### src/rtl/mem_req_seq.sv
//-----------------------------------------------------------------------------
// mem_req_seq
//
// Memory request sequencer for the CMI side of the memory-control chip.
// Microcode bus requests are queued in a small FIFO, and a single I-stream
// prefetch can be held pending. The sequencer issues them to the CMI one at
// a time. Each issued cycle runs IDLE -> ADDR -> WAIT. The cycle ends when
// STATUS VALID L is seen low, or when a bounded wait counter expires.
//
// Build option:
//   MEM_REQ_SEQ_PREFETCH_EN  defined   : prefetch-pending / discard path present
//                            undefined : only FIFO entries are issued,
//                                        pf_req_h/pf_cancel_h are ignored and
//                                        cyc_pf_h is tied low
//
// Parameters:
//   DEPTH  request FIFO entries (power of two, 2..16)
//   TMO_W  wait counter width; cyc_tmo_h fires 2^TMO_W cycles after ADDR
//
// Ports:
//   b_clk_l         clock, rising edge
//   proc_init_l     asynchronous active-low reset
//   req_valid_h     microcode request present
//   req_cmd_h       microcode BUS field code
//   req_read_h      request is a read
//   req_ready_h     FIFO can accept (registered count < DEPTH)
//   pf_req_h        set prefetch-pending
//   pf_cancel_h     cancel pending or in-flight prefetch
//   inval_check_h   holds off issue while high
//   cmi_grant_h     CMI free to start a cycle
//   status_valid_l  low = current CMI cycle complete (sampled in WAIT only)
//   add_reg_ena_h   one-cycle issue pulse (ADDR state)
//   cyc_cmd_h       command of current cycle (5'h1F for prefetch)
//   cyc_read_h      current cycle is a read
//   cyc_pf_h        current cycle is a prefetch
//   cyc_in_prog_h   cycle issued and awaiting completion (WAIT state)
//   cyc_done_h      one-cycle completion pulse
//   cyc_tmo_h       one-cycle timeout pulse
//   q_count_h       FIFO occupancy
//-----------------------------------------------------------------------------
`default_nettype none

module mem_req_seq #(
  parameter int DEPTH = 4,
  parameter int TMO_W = 8
) (
  input  logic                       b_clk_l,
  input  logic                       proc_init_l,
  input  logic                       req_valid_h,
  input  logic [4:0]                 req_cmd_h,
  input  logic                       req_read_h,
  output logic                       req_ready_h,
  input  logic                       pf_req_h,
  input  logic                       pf_cancel_h,
  input  logic                       inval_check_h,
  input  logic                       cmi_grant_h,
  input  logic                       status_valid_l,
  output logic                       add_reg_ena_h,
  output logic [4:0]                 cyc_cmd_h,
  output logic                       cyc_read_h,
  output logic                       cyc_pf_h,
  output logic                       cyc_in_prog_h,
  output logic                       cyc_done_h,
  output logic                       cyc_tmo_h,
  output logic [$clog2(DEPTH+1)-1:0] q_count_h
);

  localparam int         PTR_W  = $clog2(DEPTH);
  localparam int         CNT_W  = $clog2(DEPTH + 1);
  localparam logic [4:0] PF_CMD = 5'h1F;

  typedef enum logic [1:0] {
    S_IDLE = 2'd0,
    S_ADDR = 2'd1,
    S_WAIT = 2'd2
  } state_e;

  typedef struct packed {
    logic [4:0] cmd;
    logic       read;
  } req_t;

  state_e           state_q, state_d;
  req_t             fifo_mem_q [DEPTH];
  req_t             head;
  logic [PTR_W-1:0] wr_ptr_q, rd_ptr_q;
  logic [CNT_W-1:0] count_q, count_d;
  logic [TMO_W-1:0] tmo_cnt_q, tmo_cnt_d, tmo_cnt_inc;
  logic [4:0]       cyc_cmd_q, cyc_cmd_d;
  logic             cyc_read_q, cyc_read_d;
  logic             done_q, done_d;
  logic             tmo_q, tmo_d;
  logic             push, pop, issue;
  logic             fifo_nonempty;
  logic             pf_avail;
  logic             suppress_done;

  //---------------------------------------------------------------------------
  // Request FIFO
  //---------------------------------------------------------------------------
  // Ready comes from the registered count only. A full FIFO therefore
  // refuses a push even in the cycle it is being popped.
  assign req_ready_h   = (count_q < CNT_W'(DEPTH));
  assign push          = req_valid_h & req_ready_h;
  assign fifo_nonempty = (count_q != '0);
  assign head          = fifo_mem_q[rd_ptr_q];

  // An issue starts from IDLE. The FIFO head wins over a pending prefetch,
  // so a pop happens whenever an issue finds the FIFO non-empty.
  assign issue = (state_q == S_IDLE) & ~inval_check_h & cmi_grant_h &
                 (fifo_nonempty | pf_avail);
  assign pop   = issue & fifo_nonempty;

  // NOTE: the storage array has no reset. Entries are only read once the
  // count says they were written, so clearing them would buy nothing.
  always_ff @(posedge b_clk_l) begin
    if (push) begin
      fifo_mem_q[wr_ptr_q] <= '{cmd: req_cmd_h, read: req_read_h};
    end
  end

  // NOTE: every combinational output gets a default first, so no path leaves
  // it unassigned and no latch is inferred.
  always_comb begin
    count_d = count_q;
    if (push && !pop) begin
      count_d = count_q + CNT_W'(1);
    end else if (!push && pop) begin
      count_d = count_q - CNT_W'(1);
    end
  end

  // DEPTH is a power of two, so the pointers wrap naturally at PTR_W bits.
  // NOTE: state flops use non-blocking assignments. Every flop then samples
  // the pre-edge values, whatever order the blocks are evaluated in.
  always_ff @(posedge b_clk_l or negedge proc_init_l) begin
    if (!proc_init_l) begin
      wr_ptr_q <= '0;
      rd_ptr_q <= '0;
      count_q  <= '0;
    end else begin
      if (push) wr_ptr_q <= wr_ptr_q + PTR_W'(1);
      if (pop)  rd_ptr_q <= rd_ptr_q + PTR_W'(1);
      count_q <= count_d;
    end
  end

  //---------------------------------------------------------------------------
  // Prefetch pending / discard
  //---------------------------------------------------------------------------
`ifdef MEM_REQ_SEQ_PREFETCH_EN
  logic pf_pend_q, pf_pend_d;
  logic discard_q, discard_d;
  logic cyc_pf_q;
  logic issue_pf;

  // A cancel in the issue cycle keeps the prefetch from going out.
  assign pf_avail = pf_pend_q & ~pf_cancel_h;
  assign issue_pf = issue & ~fifo_nonempty;

  // Completion is suppressed if the prefetch was cancelled earlier in the
  // cycle, or is being cancelled in the very cycle it completes.
  assign suppress_done = discard_q | (pf_cancel_h & cyc_pf_q);

  // Cancel beats a new request. A request arriving as the old one issues
  // leaves a fresh prefetch pending.
  always_comb begin
    pf_pend_d = pf_pend_q;
    if (pf_cancel_h) begin
      pf_pend_d = 1'b0;
    end else if (pf_req_h) begin
      pf_pend_d = 1'b1;
    end else if (issue_pf) begin
      pf_pend_d = 1'b0;
    end
  end

  always_comb begin
    discard_d = discard_q;
    if (state_d == S_IDLE) begin
      discard_d = 1'b0;
    end else if ((state_q != S_IDLE) && cyc_pf_q && pf_cancel_h) begin
      discard_d = 1'b1;
    end
  end

  always_ff @(posedge b_clk_l or negedge proc_init_l) begin
    if (!proc_init_l) begin
      pf_pend_q <= 1'b0;
      discard_q <= 1'b0;
      cyc_pf_q  <= 1'b0;
    end else begin
      pf_pend_q <= pf_pend_d;
      discard_q <= discard_d;
      if (issue) cyc_pf_q <= issue_pf;
    end
  end

  assign cyc_pf_h = cyc_pf_q;
`else
  logic unused_pf;

  assign pf_avail      = 1'b0;
  assign suppress_done = 1'b0;
  assign cyc_pf_h      = 1'b0;
  assign unused_pf     = pf_req_h ^ pf_cancel_h;
`endif

  //---------------------------------------------------------------------------
  // Cycle FSM
  //---------------------------------------------------------------------------
  always_comb begin
    state_d     = state_q;
    tmo_cnt_d   = tmo_cnt_q;
    tmo_cnt_inc = tmo_cnt_q + TMO_W'(1);
    cyc_cmd_d   = cyc_cmd_q;
    cyc_read_d  = cyc_read_q;
    done_d      = 1'b0;
    tmo_d       = 1'b0;

    case (state_q)
      S_IDLE: begin
        if (issue) begin
          state_d = S_ADDR;
          if (fifo_nonempty) begin
            cyc_cmd_d  = head.cmd;
            cyc_read_d = head.read;
          end else begin
            cyc_cmd_d  = PF_CMD;
            cyc_read_d = 1'b1;
          end
        end
      end

      S_ADDR: begin
        state_d   = S_WAIT;
        tmo_cnt_d = '0;
      end

      S_WAIT: begin
        if (!status_valid_l) begin
          done_d  = ~suppress_done;
          state_d = S_IDLE;
        end else begin
          // The counter holds wait cycles minus one. It reaches all-ones on
          // the (2^TMO_W-1)th wait cycle, so the registered pulse lands
          // 2^TMO_W cycles after ADDR.
          tmo_cnt_d = tmo_cnt_inc;
          if (&tmo_cnt_inc) begin
            tmo_d   = 1'b1;
            state_d = S_IDLE;
          end
        end
      end

      default: begin
        state_d = S_IDLE;
      end
    endcase
  end

  // A reset in mid-cycle drops the cycle and clears the pulses. No done or
  // timeout is reported for the abandoned cycle.
  always_ff @(posedge b_clk_l or negedge proc_init_l) begin
    if (!proc_init_l) begin
      state_q    <= S_IDLE;
      tmo_cnt_q  <= '0;
      cyc_cmd_q  <= '0;
      cyc_read_q <= 1'b0;
      done_q     <= 1'b0;
      tmo_q      <= 1'b0;
    end else begin
      state_q    <= state_d;
      tmo_cnt_q  <= tmo_cnt_d;
      cyc_cmd_q  <= cyc_cmd_d;
      cyc_read_q <= cyc_read_d;
      done_q     <= done_d;
      tmo_q      <= tmo_d;
    end
  end

  //---------------------------------------------------------------------------
  // Outputs
  //---------------------------------------------------------------------------
  assign add_reg_ena_h = (state_q == S_ADDR);
  assign cyc_in_prog_h = (state_q == S_WAIT);
  assign cyc_cmd_h     = cyc_cmd_q;
  assign cyc_read_h    = cyc_read_q;
  assign cyc_done_h    = done_q;
  assign cyc_tmo_h     = tmo_q;
  assign q_count_h     = count_q;

endmodule

`default_nettype wire

### config.mk
export PLATFORM = asap7
export DESIGN_NAME = mem_req_seq
export DESIGN_NICKNAME = d
export VERILOG_FILES = /design/src/rtl/mem_req_seq.sv
export SDC_FILE = /design/constraint.sdc
export NUM_CORES = 1
export LEC_CHECK = 0
export ABC_AREA = 0
export BUFFER_PORTS_ARGS = -buffer_cell BUFx2_ASAP7_75t_R
export CORE_ASPECT_RATIO = 0.9
export CORE_UTILIZATION = 39
export CORNER = WC
export DETAILED_ROUTE_END_ITERATION = 16
export GPL_TIMING_DRIVEN = 0
export MAX_ROUTING_LAYER = M5
export PLACE_DENSITY_LB_ADDON = 0.2
export SYNTH_ARGS = -nofsm -noshare
export SYNTH_HDL_FRONTEND = slang
export SYNTH_SLANG_ARGS = --single-unit
### constraint.sdc
# times in ps, capacitances in fF
create_clock -name b_clk_l -period 810 [get_ports b_clk_l]
set_clock_uncertainty 5 [all_clocks]
set_input_delay 202.5 -clock b_clk_l [delete_from_list [all_inputs] [get_ports b_clk_l]]
set_output_delay 202.5 -clock b_clk_l [all_outputs]
set_load 2 [all_outputs]
==> results of run 1 <==
==> cells by family (layout without fill, tap and decap cells) <==
family	after synthesis	count (layout)	share of synthesized area (%)
adder cells (fa/ha/maj)	1	1	0.605
XOR/XNOR	10	10	4.84
AND/OR/NAND/NOR	76	76	20.4
other	2	26	0.259
buffers and inverters	44	77	6.79
flip-flops	49	49	48.9
AO/OA/AOI/OAI	60	60	18.3
==> flip-flops by register name, indices dropped and copies added (netlist names) <==
name        count
fifo_mem_q     24
tmo_cnt_q       8
cyc_cmd_h       5
q_count_h       3
rd_ptr_q        2
state_q         2
wr_ptr_q        2
cyc_done_h      1
cyc_read_h      1
cyc_tmo_h       1
==> report_power, final <==
group / switching (uW) / internal [uW] / leakage (uW)
clock network: 19.0 / 15.9 / 0.0174
registers: 17.6 / 90.9 / 0.135
logic: 40.1 / 49.7 / 0.247
==> cell usage in the layout, fill, tap and decap left out, types with 5 or more instances in the layout <==
cell	count
AO21x1	25
AND3x1	5
BUFx2	37
OR3x1	9
OA21x2	10
INVx1	34
AOI21x1	6
OR2x2	6
AND2x2	15
XNOR2x2	6
TIEHIx1	25
NAND2x1	16
OA211x2	12
NOR2x1	17
DFFHQNx1	24
DFFASRHQNx1	25
==> stage by stage <==
stage / instance area [um2] / setup WS (ps)
3_3_place_gp: 38.5 / 261
6_report: 39.4 / 263
5_1_grt: 39.4 / 243
4_1_cts: 39.4 / 257
3_5_place_dp: 38.5 / 258
2_1_floorplan: 34.8 / 305
==> cell type report <==
cell class	count	area share, %
Timing Repair Buffer	25	4.62
Tap cell	64	4.73
Tie cell	26	2.88
Multi-Input combinational cell	147	37.7
Clock buffer	6	2.03
Sequential cell	49	41.8
Inverter	35	3.92
Buffer	9	1.89
Clock inverter	2	0.444
==> layer usage <==
layer	vias to the layer above	wire, um	global-route usage (%)
M7	-	0	-
M5	0	20	1.92
M1	865	-	-
M3	72	265	11.0
M6	0	0	-
M4	25	29	1.66
M2	1160	242	12.5
==> path summary, 6_finish.rpt <==
check,endpoint,cells after the start,start
worst max-delay path,add_reg_ena_h,3,state_q[0]
worst min-delay path,cyc_cmd_h[2],1,cyc_cmd_h[2]
worst max register to register,q_count_h[1],7,q_count_h[2]
worst min register to register,cyc_cmd_h[2],1,cyc_cmd_h[2]
max in group asynchronous,cyc_cmd_h[2],1,proc_init_l
min in group asynchronous,q_count_h[0],1,proc_init_l
==> metrics.md, run 1 <==
| Metric | Value |
|---|---|
| Routability congestion estimate | `0.566` |
| Std-Cell Rows | `32` |
| WHS | `about 76 ps` |
| Mapped Cells | `242` |
| Largest net degree at the start of global routing | `26` |
| Slew headroom | `a little under half` |
| Most frequent cell after synthesis | `INVx1` |
| Multi-input logic area | `around 15 um2` |
| Routed Antenna Nets | `0` |
| Final net count | `roughly 310` |
| CP peak stage delay | `around 130 ps` |
| Per-cell routed wire length | `~1.5 um` |
| Outcome | `finished, final reports clean` |
| Final hold viol count | `0` |
| Area leader, netlist | `DFFASRHQNx1` |
| Synth area leaders | `DFFASRHQNx1 (28%), DFFHQNx1 (21%), AO21x1 (6.5%), INVx1 (4.4%), NOR2x1 (4.4%)` |
| DRT Pass-1 Iters | `3` |
| Hold-fix buffers at CTS | `0` |
| WP data required | `between 600 and 700 ps` |
| Worst VDD drop | `1.50 mV` |
| Synth top area share | `between 20% and 30%` |
| Yosys warnings | `1` |
| Crit path max fanout | `7` |
| Fmax | `1.83 GHz` |
| Main synth FF type | `DFFASRHQNx1` |
| Post-CTS Setup Bufs | `0` |
| Root buf cell | `BUFx2` |
| P_leak | `about 0.4 uW` |
| CTS Buf Count | `5` |
| Clk sinks | `~50` |
| Unrepaired setup endpoints after global routing | `no` |
| Total chip power | `234 uW` |
| Avg Synthesized Cell Area | `roughly 0.14 um2` |
| CTS tree | `built` |
| Asr flop ratio synth | `between 50% and 60%` |
| Top cell family by delay on the critical path | `flip-flops` |
| Core Box Area | `84.4 um2` |
| Tightest Pin Transition | `between 150 and 200 ps` |
| Synthesized flop and latch total | `roughly 50` |
| GRT overflow | `0` |
| Final worst-path cycle share | `67.6%` |
| Sequential element share of the synthesized area | `roughly 49%` |
| Number of max-cap violations | `0` |
| Crit-path slowest cell | `DFFASRHQNx1` |
| Vias in the first global route | `approximately 2,000` |
| I/O pin total | `29` |
| H-tree levels | `2` |
| PortBufs | `25` |
| CP endpoint kind | `output port` |
| Total number of vias | `2,122` |
| CTS clock-pin slew for the worst setup and hold paths | `70 ps` |
| Pins Over Slew Limit | `0` |
| Worst EP arrival | `340 ps` |
| Die ar. | `~130 um2` |
| Post-Layout Cell Count | `363` |
| Clk buf depth | `2` |
| Final Setup Violations | `0` |
| Initial Util | `39.9%` |
| Vias/cell | `around 5.8` |
| DP Cell Count | `355` |
| Synth top cells by count | `INVx1 (34), AO21x1 (25), DFFASRHQNx1 (25)` |
| Tmin final | `~550 ps` |
| Width of the die | `~12 um` |
| PD cells | `5920 nW/um2` |
| First-pass GRT wire length | `895 um` |
| Total track usage | `under 10%` |
| Register area | `16.5 um2` |
| Worst Path Buf+Inv | `2` |
| Final design utilization | `between 40% and 50%` |
| Initial DRC Count | `37` |
| DRC | `0` |
| Layout area overhead | `16.9%` |
| Die Ht | `between 10 and 15 um` |
| CP Launch Type | `flip-flop` |
| Count of different cell masters after synthesis | `32` |
| Fillers | `~480` |
| CP Cell Sequence | `INVx1 > AND2x2 > BUFx2` |
| Hold Path Class | `flip-flop to flip-flop` |
| Final wirelength | `between 500 and 600 um` |
| Worst-Skew Late Latency | `88 ps` |
| Post-route setup TNS | `0 ps` |
| Post-synthesis instance area | `approximately 34 um2` |
| Cts repair resizes | `0` |
| Detailed placement HPWL | `approximately 410 um` |
| Diode count | `0` |
| Flop2flop setup slack | `roughly 320 ps` |
| Crit Path Class | `flip-flop to output port` |
| Fraction of layout cells with a size suffix above 1 | `between 30% and 40%` |
Note: power is estimated with default switching activity, not from simulation.
==> inputs of run 2 (changes only) <==
Settings changed: ABC_AREA 0 to 1.
Clock period 810 ps to 480 ps, I/O delays scaled along.
==> metrics.md, run 2 <==
| Metric | Value |
|---|---|
| Outcome | `finished, final reports clean` |
| Top cell family by delay on the critical path | `flip-flops` |
| Most frequent cells in the layout | `AO21x1 (42), BUFx2 (36), INVx1 (34)` |
| Cts repair resizes | `0 (unchanged)` |
| GRT overflow | `0 (unchanged)` |
| Final wirelength | `536 um (-3.8%)` |
| Die Ht | `11.0 um (+1.7%)` |
| I/O pin total | `29 (unchanged)` |
| Largest register FFs | `24 (unchanged)` |
| Initial DRC Count | `32 (-14%)` |
| Count of different cell masters after synthesis | `32 (unchanged)` |
| Synth area leaders | `DFFASRHQNx1 (27%), DFFHQNx1 (20%), AO21x1 (10%), NOR2x1 (8.2%), OAI21x1 (4.3%)` |
| Final Setup Violations | `0 (unchanged)` |
| CP endpoint kind | `output port` |
| Vias/cell | `5.65 (-3.4%)` |
| CP peak stage delay | `110 ps (-18 ps)` |
| Tightest Pin Transition | `168 ps (-1.52 ps)` |
| Most frequent cell after synthesis | `AO21x1` |
| Final hold viol count | `0 (unchanged)` |
| Yosys warnings | `1 (unchanged)` |
| Leading cell type in the layout, fill and taps excluded | `AO21x1` |
| Post-synthesis instance area | `35.1 um2 (+4.1%)` |
| Adder-cell share of the synthesized area | `0.581% (-0.024 points)` |
| Final net count | `328 (+4.8%)` |
| Crit Path Class | `flip-flop to output port` |
| Hold Startpoint | `status_valid_l` |
| Routed Antenna Nets | `0 (unchanged)` |
| Total number of vias | `2,146 (+1.1%)` |
| DRC | `0 (unchanged)` |
| Crit path max fanout | `4 (-3)` |
| Post-route setup TNS | `0 ps (unchanged)` |
| Clk buf depth | `2 (unchanged)` |
| Multi-input logic area | `15.6 um2 (+4.9%)` |
| Asr flop ratio synth | `51.0% (unchanged)` |
| CP Cell Sequence | `INVx1 > NOR2x1 > BUFx2` |
| Post-synthesis xor/xnor area fraction | `3.70% (-1.1 points)` |
| H-tree levels | `2 (unchanged)` |
| Worst r2r src | `q_count_h[2]` |
| Clk sinks | `49 (unchanged)` |
| Width of the die | `12.0 um (+1.7%)` |
| First-pass GRT wire length | `921 um (+2.9%)` |
| Reg with most FFs | `fifo_mem_q` |
| CTS clock-pin slew for the worst setup and hold paths | `80 ps (+10 ps)` |
| Per-cell routed wire length | `1.41 um (-8.1%)` |
| CP Launch Type | `flip-flop` |
| Unrepaired setup endpoints after global routing | `no` |
| Main synth FF type | `DFFASRHQNx1` |
| Std-Cell Rows | `33 (+3.1%)` |
| Fraction of layout cells with a size suffix above 1 | `26.4% (-6.7 points)` |
| Post-synthesis simple-gate area fraction | `19.7% (-0.68 points)` |
| DRT Pass-1 Iters | `2 (-1)` |
| Synthesized flop and latch total | `49 (unchanged)` |
| Pins Over Slew Limit | `0 (unchanged)` |
| Diode count | `0 (unchanged)` |
| Final WS setup | `43.2 ps (-220 ps)` |
| Post-CTS Setup Bufs | `0 (unchanged)` |
| Mapped Cells | `257 (+6.2%)` |
| Slew headroom | `47.5% (+0.48 points)` |
| Vias in the first global route | `2,036 (+1.5%)` |
| Worst VDD drop | `2.66 mV (+77%)` |
| Worst-Skew Late Latency | `92 ps (+4 ps)` |
| P_leak | `0.395 uW (-1.2%)` |
| WP data required | `355 ps (-248 ps)` |
| Register area | `16.5 um2 (unchanged)` |
| Synth top cells by count | `AO21x1 (42), INVx1 (34), NOR2x1 (33)` |
| Die ar. | `132 um2 (+3.4%)` |
| PortBufs | `25 (unchanged)` |
| CTS Buf Count | `5 (unchanged)` |
| Routability congestion estimate | `0.508 (-10%)` |
| Pre-CTS setup slack | `34.9 ps (-223 ps)` |
| Worst Setup SP | `state_q[1]` |
| Largest family of logic cells by synthesized area | `compound AO/OA/AOI/OAI gates` |
| Layout area overhead | `16.2%` |
| Detailed placement HPWL | `410 um (-0.58%)` |
| Crit-path slowest cell | `DFFASRHQNx1` |
| Worst EP arrival | `312 ps (-28 ps)` |
| Number of max-cap violations | `0 (unchanged)` |
| Avg Synthesized Cell Area | `0.137 um2 (-2.0%)` |
| Final worst-path cycle share | `about nine tenths` |
| Post-synthesis compound-gate area fraction | `20.5% (+2.2 points)` |
| Final design utilization | `46.1% (-0.61 points)` |
| Total track usage | `6.86% (-0.37 points)` |
| Root buf cell | `BUFx2` |
| Synth top area share | `27.0% (-1.1 points)` |
| Area leader, netlist | `DFFASRHQNx1` |
| Hold Path Class | `input port to flip-flop` |
| Tmin final | `437 ps` |
| Sequential element share of the synthesized area | `46.9% (-1.9 points)` |
| Initial Util | `39.7% (-0.28 points)` |
| Largest net degree at the start of global routing | `26 (unchanged)` |
| PD cells | `10,700 nW/um2 (+80%)` |
| Core Box Area | `88.5 um2 (+4.8%)` |
| Fillers | `489 (+1.2%)` |
| Hold-fix buffers at CTS | `0 (unchanged)` |
| Worst Path Buf+Inv | `2 (unchanged)` |
| CTS tree | `built` |
| Fmax | `2.29 GHz` |
[run 2: report_power, final]
| group | internal, uW | leakage, uW | total [uW] | switching (uW) |
|---|---|---|---|---|
| combinational | 105 | 0.255 | 203 | 97.7 |
| sequential | 156 | 0.129 | 182 | 26.7 |
| clock | 13.2 | 0.0114 | 49.0 | 35.8 |
[run 2: worst paths after layout]
path	end	slack, ps	cells after the start
max	add_reg_ena_h	43	3
min	cyc_done_h	37	3
max reg2reg	q_count_h[1]	52	8
min reg2reg	cyc_cmd_h[3]	75	1
max in group asynchronous	q_count_h[2]	385	1
min in group asynchronous	cyc_tmo_h	38	1
[run 2: final cells by class]
type | count | area share (%)
buffer | 11 | 2.57
clock buffer | 5 | 0.893
clock inverter | 3 | 1.32
inverter | 40 | 4.64
multi-input combinational | 155 | 38.2
sequential | 49 | 40.4
tap | 66 | 4.72
tie | 26 | 2.79
timing repair buffer | 25 | 4.47
[run 2: logic make-up after synthesis]
logic type / Yosys count
AOI/OAI and AO/OA: 73
xor gates and xnor gates: 8
adders and majority gates: 1
buffers and inverters: 51
DFF: 49
other: 2
and+or+nand+nor: 73
[run 2: worst reg2reg max path: cells and delay by family (launching register included)]
family / cells / stage delay [ps]
AO/OA/AOI/OAI: 3 / 72
adder cells (fa/ha/maj): 1 / 64
buffers and inverters: 3 / 69
flip-flops: 1 / 131
AND/OR/NAND/NOR: 1 / 69
[run 2: metal layers]
metal	up-vias	track usage, %	wire length (um)
M3	53	10.0	256
M2	1177	12.6	242
M6	0	-	0
M1	892	-	-
M7	-	-	0
M5	0	1.66	18
M4	24	1.48	19
[run 2: metrics by stage]
| step | instance area, um2 | hold slack (ps) | power (uW) | std cells |
|---|---|---|---|---|
| 2_1_floorplan | 36.2 | 74.1 | 358 | 281 |
| 3_3_place_gp | 39.9 | 77.9 | 390 | 372 |
| 4_1_cts | 40.8 | 34.6 | 438 | 380 |
| 3_5_place_dp | 39.9 | 77.9 | 391 | 372 |
| 6_report | 40.8 | 36.9 | 435 | 380 |
| 5_1_grt | 40.8 | 31.9 | 453 | 380 |
